File: config.mk
export PLATFORM = ihp-sg13g2
export DESIGN_NAME = time_keeper
export DESIGN_NICKNAME = d
export VERILOG_FILES = /design/src/rtl/clock_pkg.sv /design/src/rtl/bin_to_bcd.sv /design/src/rtl/time_keeper.sv
export SDC_FILE = /design/constraint.sdc
export NUM_CORES = 1
export LEC_CHECK = 0
export BUFFER_PORTS_ARGS = -buffer_cell sg13g2_buf_2
export CAP_MARGIN = 0
export CELL_PAD_IN_SITES_DETAIL_PLACEMENT = 1
export CELL_PAD_IN_SITES_GLOBAL_PLACEMENT = 1
export CORE_UTILIZATION = 38
export DETAILED_ROUTE_END_ITERATION = 10
export PLACE_DENSITY = 0.74
export REMOVE_ABC_BUFFERS = 1
export SYNTH_ARGS = -nofsm -noshare
export SYNTH_HDL_FRONTEND = slang
export SYNTH_SLANG_ARGS = --single-unit
File: constraint.sdc
create_clock -name clk -period 1.1 [get_ports clk]
set_input_delay 0.055 -clock clk [delete_from_list [all_inputs] [get_ports clk]]
set_output_delay 0.055 -clock clk [all_outputs]
set_load 0.05 [all_outputs]
File: src/rtl/clock_pkg.sv
// Shared types and limits for the time-of-day keeper.
package clock_pkg;

  typedef enum logic [1:0] {
    RUN    = 2'd0,
    SET_HH = 2'd1,
    SET_MM = 2'd2
  } mode_t;

  localparam logic [5:0] SEC_MAX  = 6'd59;
  localparam logic [5:0] MIN_MAX  = 6'd59;
  localparam logic [4:0] HOUR_MAX = 5'd23;

endpackage

File: src/rtl/bin_to_bcd.sv
// Combinational 6-bit binary (0..59) to two-digit packed BCD converter.
module bin_to_bcd (
  input  logic [5:0] bin,
  output logic [7:0] bcd
);

  logic [3:0] tens;
  logic [3:0] ones;

  // Range compare + subtract avoids a divider for such a small input span.
  always_comb begin
    tens = 4'd0;
    ones = bin[3:0];
    if (bin >= 6'd50) begin
      tens = 4'd5;
      ones = 4'(bin - 6'd50);
    end else if (bin >= 6'd40) begin
      tens = 4'd4;
      ones = 4'(bin - 6'd40);
    end else if (bin >= 6'd30) begin
      tens = 4'd3;
      ones = 4'(bin - 6'd30);
    end else if (bin >= 6'd20) begin
      tens = 4'd2;
      ones = 4'(bin - 6'd20);
    end else if (bin >= 6'd10) begin
      tens = 4'd1;
      ones = 4'(bin - 6'd10);
    end
  end

  assign bcd = {tens, ones};

endmodule

File: src/rtl/time_keeper.sv
// Time-of-day keeper with RUN / SET_HH / SET_MM editing and blinking digit enables.
// Define CLOCK_12H_EN for a 12-hour display with pm flag; counting stays 24-hour.
module time_keeper
  import clock_pkg::*;
#(
  parameter int RST_HH = 0,
  parameter int RST_MM = 0
) (
  input  logic       clk,
  input  logic       rst,
  input  logic       pulse_1hz,
  input  logic       btn_mode,
  input  logic       btn_inc,
  output logic [7:0] hh_bcd,
  output logic [7:0] mm_bcd,
  output logic [7:0] ss_bcd,
  output logic [5:0] digit_en,
  output logic [1:0] mode,
  output logic       day_tick,
  output logic       pm
);

  mode_t      mode_q, mode_d;
  logic [5:0] sec_q, sec_d;
  logic [5:0] min_q, min_d;
  logic [4:0] hour_q, hour_d;
  logic       blink_q, blink_d;
  logic       day_tick_q, day_tick_d;
  logic [5:0] hour_disp;

  always_comb begin
    mode_d     = mode_q;
    sec_d      = sec_q;
    min_d      = min_q;
    hour_d     = hour_q;
    blink_d    = blink_q;
    day_tick_d = 1'b0;
    case (mode_q)
      RUN: begin
        blink_d = 1'b1;
        if (pulse_1hz) begin
          if (sec_q == SEC_MAX) begin
            sec_d = 6'd0;
            if (min_q == MIN_MAX) begin
              min_d = 6'd0;
              if (hour_q == HOUR_MAX) begin
                hour_d     = 5'd0;
                day_tick_d = 1'b1;
              end else begin
                hour_d = hour_q + 5'd1;
              end
            end else begin
              min_d = min_q + 6'd1;
            end
          end else begin
            sec_d = sec_q + 6'd1;
          end
        end
        if (btn_mode) mode_d = SET_HH;
      end
      SET_HH: begin
        if (pulse_1hz) blink_d = ~blink_q;
        if (btn_mode) begin
          mode_d = SET_MM;
        end else if (btn_inc) begin
          hour_d = (hour_q == HOUR_MAX) ? 5'd0 : hour_q + 5'd1;
        end
      end
      SET_MM: begin
        if (pulse_1hz) blink_d = ~blink_q;
        // Leaving the editor restarts the minute cleanly from :00.
        if (btn_mode) begin
          mode_d  = RUN;
          sec_d   = 6'd0;
          blink_d = 1'b1;
        end else if (btn_inc) begin
          min_d = (min_q == MIN_MAX) ? 6'd0 : min_q + 6'd1;
        end
      end
      default: begin
        mode_d  = RUN;
        blink_d = 1'b1;
      end
    endcase
  end

  always_ff @(posedge clk or posedge rst) begin
    if (rst) begin
      mode_q     <= RUN;
      sec_q      <= 6'd0;
      min_q      <= 6'(RST_MM);
      hour_q     <= 5'(RST_HH);
      blink_q    <= 1'b1;
      day_tick_q <= 1'b0;
    end else begin
      mode_q     <= mode_d;
      sec_q      <= sec_d;
      min_q      <= min_d;
      hour_q     <= hour_d;
      blink_q    <= blink_d;
      day_tick_q <= day_tick_d;
    end
  end

`ifdef CLOCK_12H_EN
  always_comb begin
    if (hour_q == 5'd0)       hour_disp = 6'd12;
    else if (hour_q > 5'd12)  hour_disp = {1'b0, hour_q - 5'd12};
    else                      hour_disp = {1'b0, hour_q};
  end
  assign pm = (hour_q >= 5'd12);
`else
  assign hour_disp = {1'b0, hour_q};
  assign pm        = 1'b0;
`endif

  always_comb begin
    digit_en = 6'b111111;
    if (mode_q == SET_HH) digit_en[5:4] = {2{blink_q}};
    if (mode_q == SET_MM) digit_en[3:2] = {2{blink_q}};
  end

  assign mode     = mode_q;
  assign day_tick = day_tick_q;

  bin_to_bcd u_hh (.bin(hour_disp), .bcd(hh_bcd));
  bin_to_bcd u_mm (.bin(min_q),     .bcd(mm_bcd));
  bin_to_bcd u_ss (.bin(sec_q),     .bcd(ss_bcd));

endmodule

# == Word-level counts from Yosys, hierarchy flattened ==
# Cells that the tools add are included.
# totals
ff_bits,21
latchBits,0
mem_bits_rw,0
rom_bits,0
wordCells,123
memories,0
# op_classes
add_sub_neg,18
n_mul,0
div_mod_pow,0
order_cmp,15
eq_ne,15
shift,0
n_mux,61
bitwise_logic,1
reduce_logical,7
# ops
op,n
$mux 4,27
$mux 6,8
$sub 4x4->4 const B,9
$mux 5,6
$ge 6x5->1 const B,4
$ge 6x6->1 const B,4
$pmux 6 s2,2
$ne 2x2->1 const B,10
$add 6x1->6 const B,2
$eq 6x6->1 const B,2
$ge 5x6->1 const B,2
$ge 6x4->1 const B,2
$sub 4x2->4 const B,3
$sub 4x3->4 const B,3
$ge 5x5->1 const B,2
$mux 1,10
$mux 2,5
$pmux 5 s2,1
$pmux 2 s3,1
$reduce_and 3->1,2
$reduce_and 6->1,1
$add 5x1->5 const B,1
$eq 5x5->1 const B,1
$ge 5x4->1 const B,1
7 further kinds,8

# == Longest topological paths before layout ==
# Gate-level depths: netlist of run 1.
# logic_depth
ltp_word,6
ltp_mapped,6
mapped_depth_nobuf,5

# == Modules after synthesis ==
# From an unflattened synthesis of run 1, not the netlist that was laid out.
# hier_totals
cells_unflattened,281
area_unflattened_um2,3784.3
# modules_own_cells
mod,n_inst,cells_each,area_each_um2,seq_area_each_um2
time_keeper,1,116,1972.2,1028.8
bin_to_bcd,3,55,604.0,0.0

# == Least setup slack after synthesis of run 1 ==
# Ideal clock, no wire load.
# synth_timing
path_kind,flip-flop to output port
startpoint,register min_q[1]
endpoint,output port mm_bcd[1]
arrival_time_ps,1701
required_ps,1045
path_slack_ps,-656
path_stages_with_launch,6
cell_sequence,dfrbpq_1 buf_1 and2_1 a21oi_1 a221oi_1 xor2_1
# synth_between
elab_chain_len,6
# synth_rtl
item,line,rtl
start: declaration,time_keeper.sv:25,"logic [5:0] min_q, min_d;"
start signal: assignment,time_keeper.sv:91,min_q <= 6'(RST_MM);
start signal: assignment,time_keeper.sv:98,min_q <= min_d;
$ge 6x4->1 or $sub 4x4->4 (tied branches),"bin_to_bcd.sv:26, bin_to_bcd.sv:28",
$mux 4,bin_to_bcd.sv:26,end else if (bin >= 6'd10) begin
$mux 4,bin_to_bcd.sv:23,end else if (bin >= 6'd20) begin
$mux 4,bin_to_bcd.sv:20,end else if (bin >= 6'd30) begin
$mux 4,bin_to_bcd.sv:17,end else if (bin >= 6'd40) begin
$mux 4 *,bin_to_bcd.sv:14,if (bin >= 6'd50) begin
end: declaration,time_keeper.sv:15,"output logic [7:0] mm_bcd,"
# Mark *: on every way between the ends. The rest lies on a longest branch, timed or not.

# == Worst setup path after layout of run 1 ==
# layout_timing
startpoint,register min_q[3]
endpoint,output port mm_bcd[1]
# layout_between
elab_chain_len,6
# layout_rtl
item,line
$ge 6x4->1,bin_to_bcd.sv:26
$mux 4,bin_to_bcd.sv:26
$mux 4,bin_to_bcd.sv:23
$mux 4,bin_to_bcd.sv:20
$mux 4,bin_to_bcd.sv:17
$mux 4 *,bin_to_bcd.sv:14
# Marks and branches as above.

==> metrics.md, run 1 <==
| Metric | Value |
|---|---|
| Clk pin slew, worst setup/hold paths | 0.04 ns |
| Post-cts hold buffer count | 0 |
| First-pass GRT wire length | around 12000 um |
| Maximum clock frequency | roughly 840 MHz |
| Reg2reg path depth | 8 |
| Area growth syn-to-layout | 42.28% |
| Slew margin rel. | 91.97% |
| Seq/Total Area, Yosys | about 34% |
| Vias in the first global route | between 1500 and 2000 |
| Initial antenna violation count | 0 |
| Largest net degree at the start of global routing | 9 |
| Io pins | 39 |
| Final min period | about 1.2 ns |
| Skew final | a little over 0.003 ns |
| Tcrit/Tclk final | 107.8% |
| Commonest non-fill, non-tap cells in the layout | buf_1, buf_2, o21ai_1 |
| Core Footprint | slightly below 8000 um^2 |
| N_taps | 0 |
| Drt wl/cell | about 23 um |
| Failing checks | setup timing |
| PwrDens | between 1000 and 1500 nW/um^2 |
| Root Driver | buf_4 |
| Synthesized flop and latch total | 21 |
| Setup violators final | 8 |
| PnR worst setup slack | -0.08551 ns |
| PortBufs | 31 |
| Worst path slowest cell | dfrbpq_2 |
| DRC | 0 |
| Antenna Nets Post-Route | 0 |
| Max incr delay on CP | ~0.24 ns |
| RSZ-0062 raised after global routing | true |
| Most common cell after layout, fill and taps aside | buf_1 |
| Max-fanout violation count | 0 |
| Later-pin clock latency in the skew report | 0.19 ns |
| WHS Endpoint | blink_q |
| CP Cell Sequence | buf_1, nor2_2, a21oi_2, a221oi_1, buf_2, xor2_1, buf_8 |
| DP HPWL | 5264 um |
| Fin Hold WS | between 0.08 and 0.09 ns |
| Critical R2R Launch | sec_q[1] |
| Total Routing Usage GR | 6.495% |
| CTS tree | done |
| Vias per std cell | 5.482 |
| ANT cells | 0 |
| Fin. Hold Viols | 0 |
| Worst slew pin tran | around 0.20 ns |
| Status | finished with violations |
| Worst Min Path Start | pulse_1hz |
| R2r setup slk | -0.02 ns |
| CP endpoint kind | primary output |
| Hold depth | 3 |
| Clk sinks | 21 |
| Final layout net count | 330 |
| Final Max Slew Viols | 0 |
| Worst EP arrival | 1.13 ns |
| Type of origin of the critical path | flip-flop |
| Drt pass-1 iters | 4 |
| Worst path buffer plus inverter count | 3 |
| Cell Area, Synth | roughly 3000 um^2 |
| WS Path Type | reg2out |
| TritonCTS Buffers | 5 |
| Total power | around 4.5 mW |
| Worst slack, placed | ~0.022 ns |
| Post-Syn Area per Cell | 13.00 um^2 |
| Final Cell Area | 4329 um^2 |
| Filler Cells Inserted | roughly 560 |
| Layout cell share with drive strength beyond 1 | about a third |
| VDD IR max | ~0.012 V |
| Die W | ~120 um |
| FP Rows | 23 |
| Die area | approximately 15000 um^2 |
| Largest delay contributor family on the critical path | buffers and inverters |
| Post-Synthesis Cells | approximately 230 |
| Via count | approximately 1800 |
| Grt total ovfl | 0 |
| CP Data Required Time | 1.04 ns |
| Initial core utilization | 39.41% |
| Yosys cell types | 29 |
| Max Cap Viol | 0 |
| YS warnings | 1 |
| Cell Area, Placed | between 3000 and 4000 um^2 |
| Crit Path Max Fanout | 7 |
| Hold/Removal Path Class | in2reg |
| H-Tree Level Count | 2 |
| Leakage | ~210 nW |
| WL final | about 7600 um |
| Die Y | 124.5 um |
| RD Place Congestion | approximately 0.47 |
| Worst flop-to-flop path endpoint | hour_q[3] |
| Initial drt markers | 102 |
| Max Root-Sink Buffers | 2 |
==> flip-flops by register name, indices dropped and copies added, names as in the netlist <==
register,count
blink_q,1
mode,2
day_tick,1
sec_q,6
min_q,6
hour_q,5
==> worst max path at each step <==
| stage | start | endpoint | slack, ns | cells after the start |
|---|---|---|---|---|
| floorplan | min_q[3] | mm_bcd[1] | -0.64 | 5 |
| global placement | sec_q[3] | hour_q[2] | 0.05 | 6 |
| detailed placement | min_q[3] | mm_bcd[1] | 0.02 | 6 |
| CTS | min_q[4] | mm_bcd[1] | -0.09 | 7 |
| global route | min_q[3] | mm_bcd[1] | -0.20 | 7 |
| finish | min_q[3] | mm_bcd[1] | -0.09 | 7 |
==> kinds of logic after synthesis <==
family | Yosys count | share of synthesized area (%)
compound gates | 50 | 15.98
xor+xnor | 14 | 6.679
buf+inv | 42 | 9.899
flops | 21 | 33.81
mux | 8 | 5.427
other cells | 2 | 0.4771
simple gates | 97 | 27.73
==> synth_stat cells <==
| master | count | share of area (%) |
|---|---|---|
| o21ai_1 | 29 | 8.6 |
| buf_1 | 25 | 6.0 |
| nor2_1 | 24 | 5.7 |
| dfrbpq_1 | 21 | 34 |
| inv_1 | 15 | 2.7 |
| nand2_1 | 15 | 3.6 |
| nand2b_1 | 14 | 4.2 |
| nor2b_1 | 13 | 3.9 |
| a21oi_1 | 11 | 3.3 |
| xnor2_1 | 9 | 4.3 |
| nor3_1 | 8 | 2.4 |
| and2_1 | 7 | 2.1 |
| mux2_1 | 7 | 4.2 |
| a22oi_1 | 5 | 1.8 |
| nand3_1 | 5 | 1.5 |
| xor2_1 | 5 | 2.4 |
| a221oi_1 | 3 | 1.4 |
| nor4_1 | 3 | 1.1 |
| a21o_1 | 2 | 0.83 |
| nand3b_1 | 2 | 0.83 |
| or2_1 | 2 | 0.60 |
| or3_1 | 2 | 0.83 |
| buf_4 | 1 | 0.48 |
| buf_8 | 1 | 0.78 |
| mux4_1 | 1 | 1.3 |
| nand4_1 | 1 | 0.36 |
| nor4_2 | 1 | 0.72 |
| tiehi | 1 | 0.24 |
| tielo | 1 | 0.24 |
==> stage by stage <==
stage | instances | TNS [ns] | utilization, %
after floorplan | 212 | -1.676 | -
after global placement | 290 | 0 | 45.17
after detailed placement | 290 | 0 | 45.17
after CTS | 307 | -0.1968 | 51.45
after global routing | 326 | -1.608 | 56.08
final | 326 | -0.2457 | 56.08
==> what timing repair did <==
action	4_1_cts	5_1_grt
endpoints found under the setup margin	15	32
setup buffers	9	20
pin swaps	10	21
resized for setup	62	42
==> final cells by class <==
class,count,area (um^2),share of cell area (%)
multi-input cells,169,1825,42.16
repair buffers,106,1230,28.42
flip-flops and latches,21,1045,24.14
inverters,15,88.91,2.054
clock buffers,5,72.58,1.676
tie cells,7,50.80,1.174
clock inverters,3,16.33,0.3772
==> routing by layer <==
layer | share of wire, % | wire length (um) | global-route usage, % | up-vias
Metal1 | - | - | - | 961
Metal2 | 62 | 4737 | 18.75 | 812
Metal3 | 37 | 2826 | 8.569 | 14
Metal4 | 0.84 | 64 | 0 | 0
Metal5 | 0 | 0 | 0 | -
==> report_power, final <==
| group | switching [mW] | total, mW | internal (mW) |
|---|---|---|---|
| logic | 1.41 | 2.64 | 1.22 |
| registers | 0.146 | 1.51 | 1.37 |
| clock network | 0.176 | 0.351 | 0.176 |
| total | 1.74 | 4.50 | 2.76 |
==> tightest hold or removal path: cells and delay by family <==
kind	cells	cell delay, ns
and+or+nand+nor	1	0.03
xor gates and xnor gates	1	0.09
buffers and inverters	1	0.08
No activity file was read; power rests on OpenSTA's default activity.
==> run 2, diff against run 1 <==
--- a/config.mk
+++ b/config.mk
@@ -12,7 +12,6 @@
 export CORE_UTILIZATION = 38
 export DETAILED_ROUTE_END_ITERATION = 10
 export PLACE_DENSITY = 0.74
-export REMOVE_ABC_BUFFERS = 1
 export SYNTH_ARGS = -nofsm -noshare
 export SYNTH_HDL_FRONTEND = slang
 export SYNTH_SLANG_ARGS = --single-unit
==> run 2 against run 1 <==
Compared with the run above:
- the flow still finishes with violations (setup timing)
- non-clock buffer count decreased by 7
- total power is essentially flat
- via count is 2.1% lower
- worst hold slack got worse by 0.0016 ns
- register-to-register slack got worse by 0.02 ns
- die area did not move
- fmax grew 2.3%
- critical path depth shrank 1
- flip-flop and latch count did not move
- routed wire length down 3.3%
- sequential power is essentially flat
- largest cell class unchanged
==> metrics.md, run 2 (synthesis gave the netlist of run 1 again) <==
| Metric | Value |
|---|---|
| Status | finished with violations |
| Failing checks | setup timing |
| Worst EP arrival | 1.10 ns (-0.03 ns) |
| Setup violators final | 9 (+1) |
| GRT busiest layer | Metal2 |
| CTS tree | done |
| WS Path Type | reg2out |
| CP endpoint kind | primary output |
| Maximum clock frequency | 863.3 MHz (+2.3%) |
| Tcrit/Tclk final | 105.3% (-2.5 points) |
| Final min period | 1.158 ns (-0.02710 ns) |
| WL final | 7373 um (-3.3%) |
| FP Rows | 23 (unchanged) |
| DP HPWL | 5170 um (-1.8%) |
| Placed Cells | 284 (-2.1%) |
| Drt wl/cell | 23.11 um (-1.2%) |
| Clk sinks | 21 (unchanged) |
| WHS Endpoint | blink_q |
| Vias per std cell | 5.486 (about the same) |
| Total Routing Usage GR | 6.475% (-0.020 points) |
| Hold/Removal Path Class | in2reg |
| Cell Area, Placed | 3471 um^2 (-0.47%) |
| RSZ-0062 raised after global routing | true |
| Reg2reg path depth | 7 (-1) |
| CP Data Required Time | 1.04 ns (about the same) |
| DRC | 0 (unchanged) |
| Filler Cells Inserted | 567 (+0.53%) |
| Area growth syn-to-layout | 40.07% |
| Crit Path Max Fanout | 4 (-3) |
| Hold depth | 3 (unchanged) |
| Most common cell after layout, fill and taps aside | buf_1 |
| Critical R2R Launch | min_q[1] |
| Final Cell Area | 4262 um^2 (-1.6%) |
| Skew final | 0.005826 ns (+0.002809 ns) |
| N_taps | 0 (unchanged) |
| PwrDens | 1057 nW/um^2 (+1.7%) |
| Grt total ovfl | 0 (unchanged) |
| Initial core utilization | 39.41% (unchanged) |
| Slew margin rel. | 91.95% (about the same) |
| Die Y | 124.5 um (unchanged) |
| Metal4 Use GR | 0% (unchanged) |
| TritonCTS Buffers | 5 (unchanged) |
| Final layout net count | 323 (-2.1%) |
| Antenna Nets Post-Route | 0 (unchanged) |
| PnR worst setup slack | -0.05841 ns (+0.02710 ns) |
| Vias in the first global route | 1819 (-2.3%) |
| Max-fanout violation count | 0 (unchanged) |
| Global Route Metal3 Usage | 8.933% (+0.36 points) |
| Fin Hold WS | 0.08804 ns (-0.001602 ns) |
| Root Driver | buf_4 |
| Type of origin of the critical path | flip-flop |
| Leakage | 213.0 nW (+2.2%) |
| PortBufs | 31 (unchanged) |
| Final setup TNS | -0.2679 ns (-0.02227 ns) |
| Max Root-Sink Buffers | 2 (unchanged) |
| Die area | 15500 um^2 (unchanged) |
| VDD IR max | 0.006630 V (-45%) |
| Die W | 124.5 um (unchanged) |
| Clk pin slew, worst setup/hold paths | 0.05 ns (about the same) |
| Top Registers | min_q: 6 flops, sec_q: 6 flops, hour_q: 5 flops |
| Worst slew pin tran | 0.2019 ns (+0.0006289 ns) |
| Post-cts hold buffer count | 0 (unchanged) |
| Largest net degree at the start of global routing | 9 (unchanged) |
| R2r setup slk | -0.04 ns (-0.02 ns) |
| Final cell count without fillers | 319 (-2.1%) |
| Max Cap Viol | 0 (unchanged) |
| Drt pass-1 iters | 4 (unchanged) |
| Total power | 4.503 mW (about the same) |
| GRT Metal2 Usage | 18.17% (-0.58 points) |
| Core Footprint | 7720 um^2 (unchanged) |
| ANT cells | 0 (unchanged) |
| Initial drt markers | 78 (-24%) |
| Final Max Slew Viols | 0 (unchanged) |
| Via count | 1750 (-2.1%) |
| First-pass GRT wire length | 11660 um (-1.2%) |
| Fin. Hold Viols | 0 (unchanged) |
| Worst Min Path Start | pulse_1hz |
| Worst flop-to-flop path endpoint | hour_q[2] |
| Initial antenna violation count | 0 (unchanged) |
| Commonest non-fill, non-tap cells in the layout | buf_1, buf_2, o21ai_1 |
| Layout cell share with drive strength beyond 1 | 32.60% (-0.83 points) |
| Io pins | 39 (unchanged) |
| Later-pin clock latency in the skew report | 0.19 ns (about the same) |
| H-Tree Level Count | 2 (unchanged) |
| RD Place Congestion | 0.5138 (+8.2%) |
-- run 2: worst max path at each step --
stage	from	to	slack (ns)	depth (start not counted)
global route	min_q[3]	mm_bcd[1]	-0.16	6
finish	sec_q[5]	ss_bcd[1]	-0.06	6
floorplan	min_q[1]	mm_bcd[1]	-0.57	5
CTS	min_q[1]	mm_bcd[1]	-0.06	6
detailed placement	sec_q[3]	min_q[4]	-0.02	6
global placement	sec_q[5]	ss_bcd[2]	0.03	7
-- run 2: cell type report --
class | count | area [um^2] | area share (%)
tie cells | 7 | 50.80 | 1.192
clock inverters | 3 | 16.33 | 0.3831
flip-flops and latches | 21 | 1051 | 24.65
multi-input cells | 169 | 1800 | 42.23
repair buffers | 99 | 1187 | 27.84
clock buffers | 5 | 72.58 | 1.703
inverters | 15 | 85.28 | 2.001
-- run 2: report_power, final --
part / total (mW) / internal (mW) / switching [mW]
logic: 2.62 / 1.22 / 1.40
registers: 1.52 / 1.37 / 0.146
clock network: 0.366 / 0.176 / 0.190
-- run 2: repair_timing --
action | 4_1_cts | 5_1_grt
setup buffers | 16 | 12
pin swaps | 6 | 20
hold endpoints to repair | 0 | 0
gates cloned | 0 | 0
gates resized for setup | 64 | 30
endpoints found under the setup margin | 21 | 30
-- run 2: critical path, stage by stage, from the launching register on --
cell      delay [ns]
dfrbpq_2        0.20
buf_8           0.08
nand2b_2        0.11
o21ai_1         0.11
a22oi_1         0.10
o21ai_1         0.15
buf_4           0.17
-- run 2: routing by layer --
metal   share of wire [%]  routed length [um]
Metal5                  0                   0
Metal4                1.8                 131
Metal2                 60                4437
Metal3                 38                2803
-- run 2: per-stage QoR --
stage / setup WS (ns) / util, %
after CTS: -0.06060 / 52.29
after global routing: -0.1586 / 55.21
after detailed placement: -0.01553 / 44.96
after floorplan: -0.5689 / -
final: -0.05841 / 55.21
after global placement: 0.03275 / 44.96
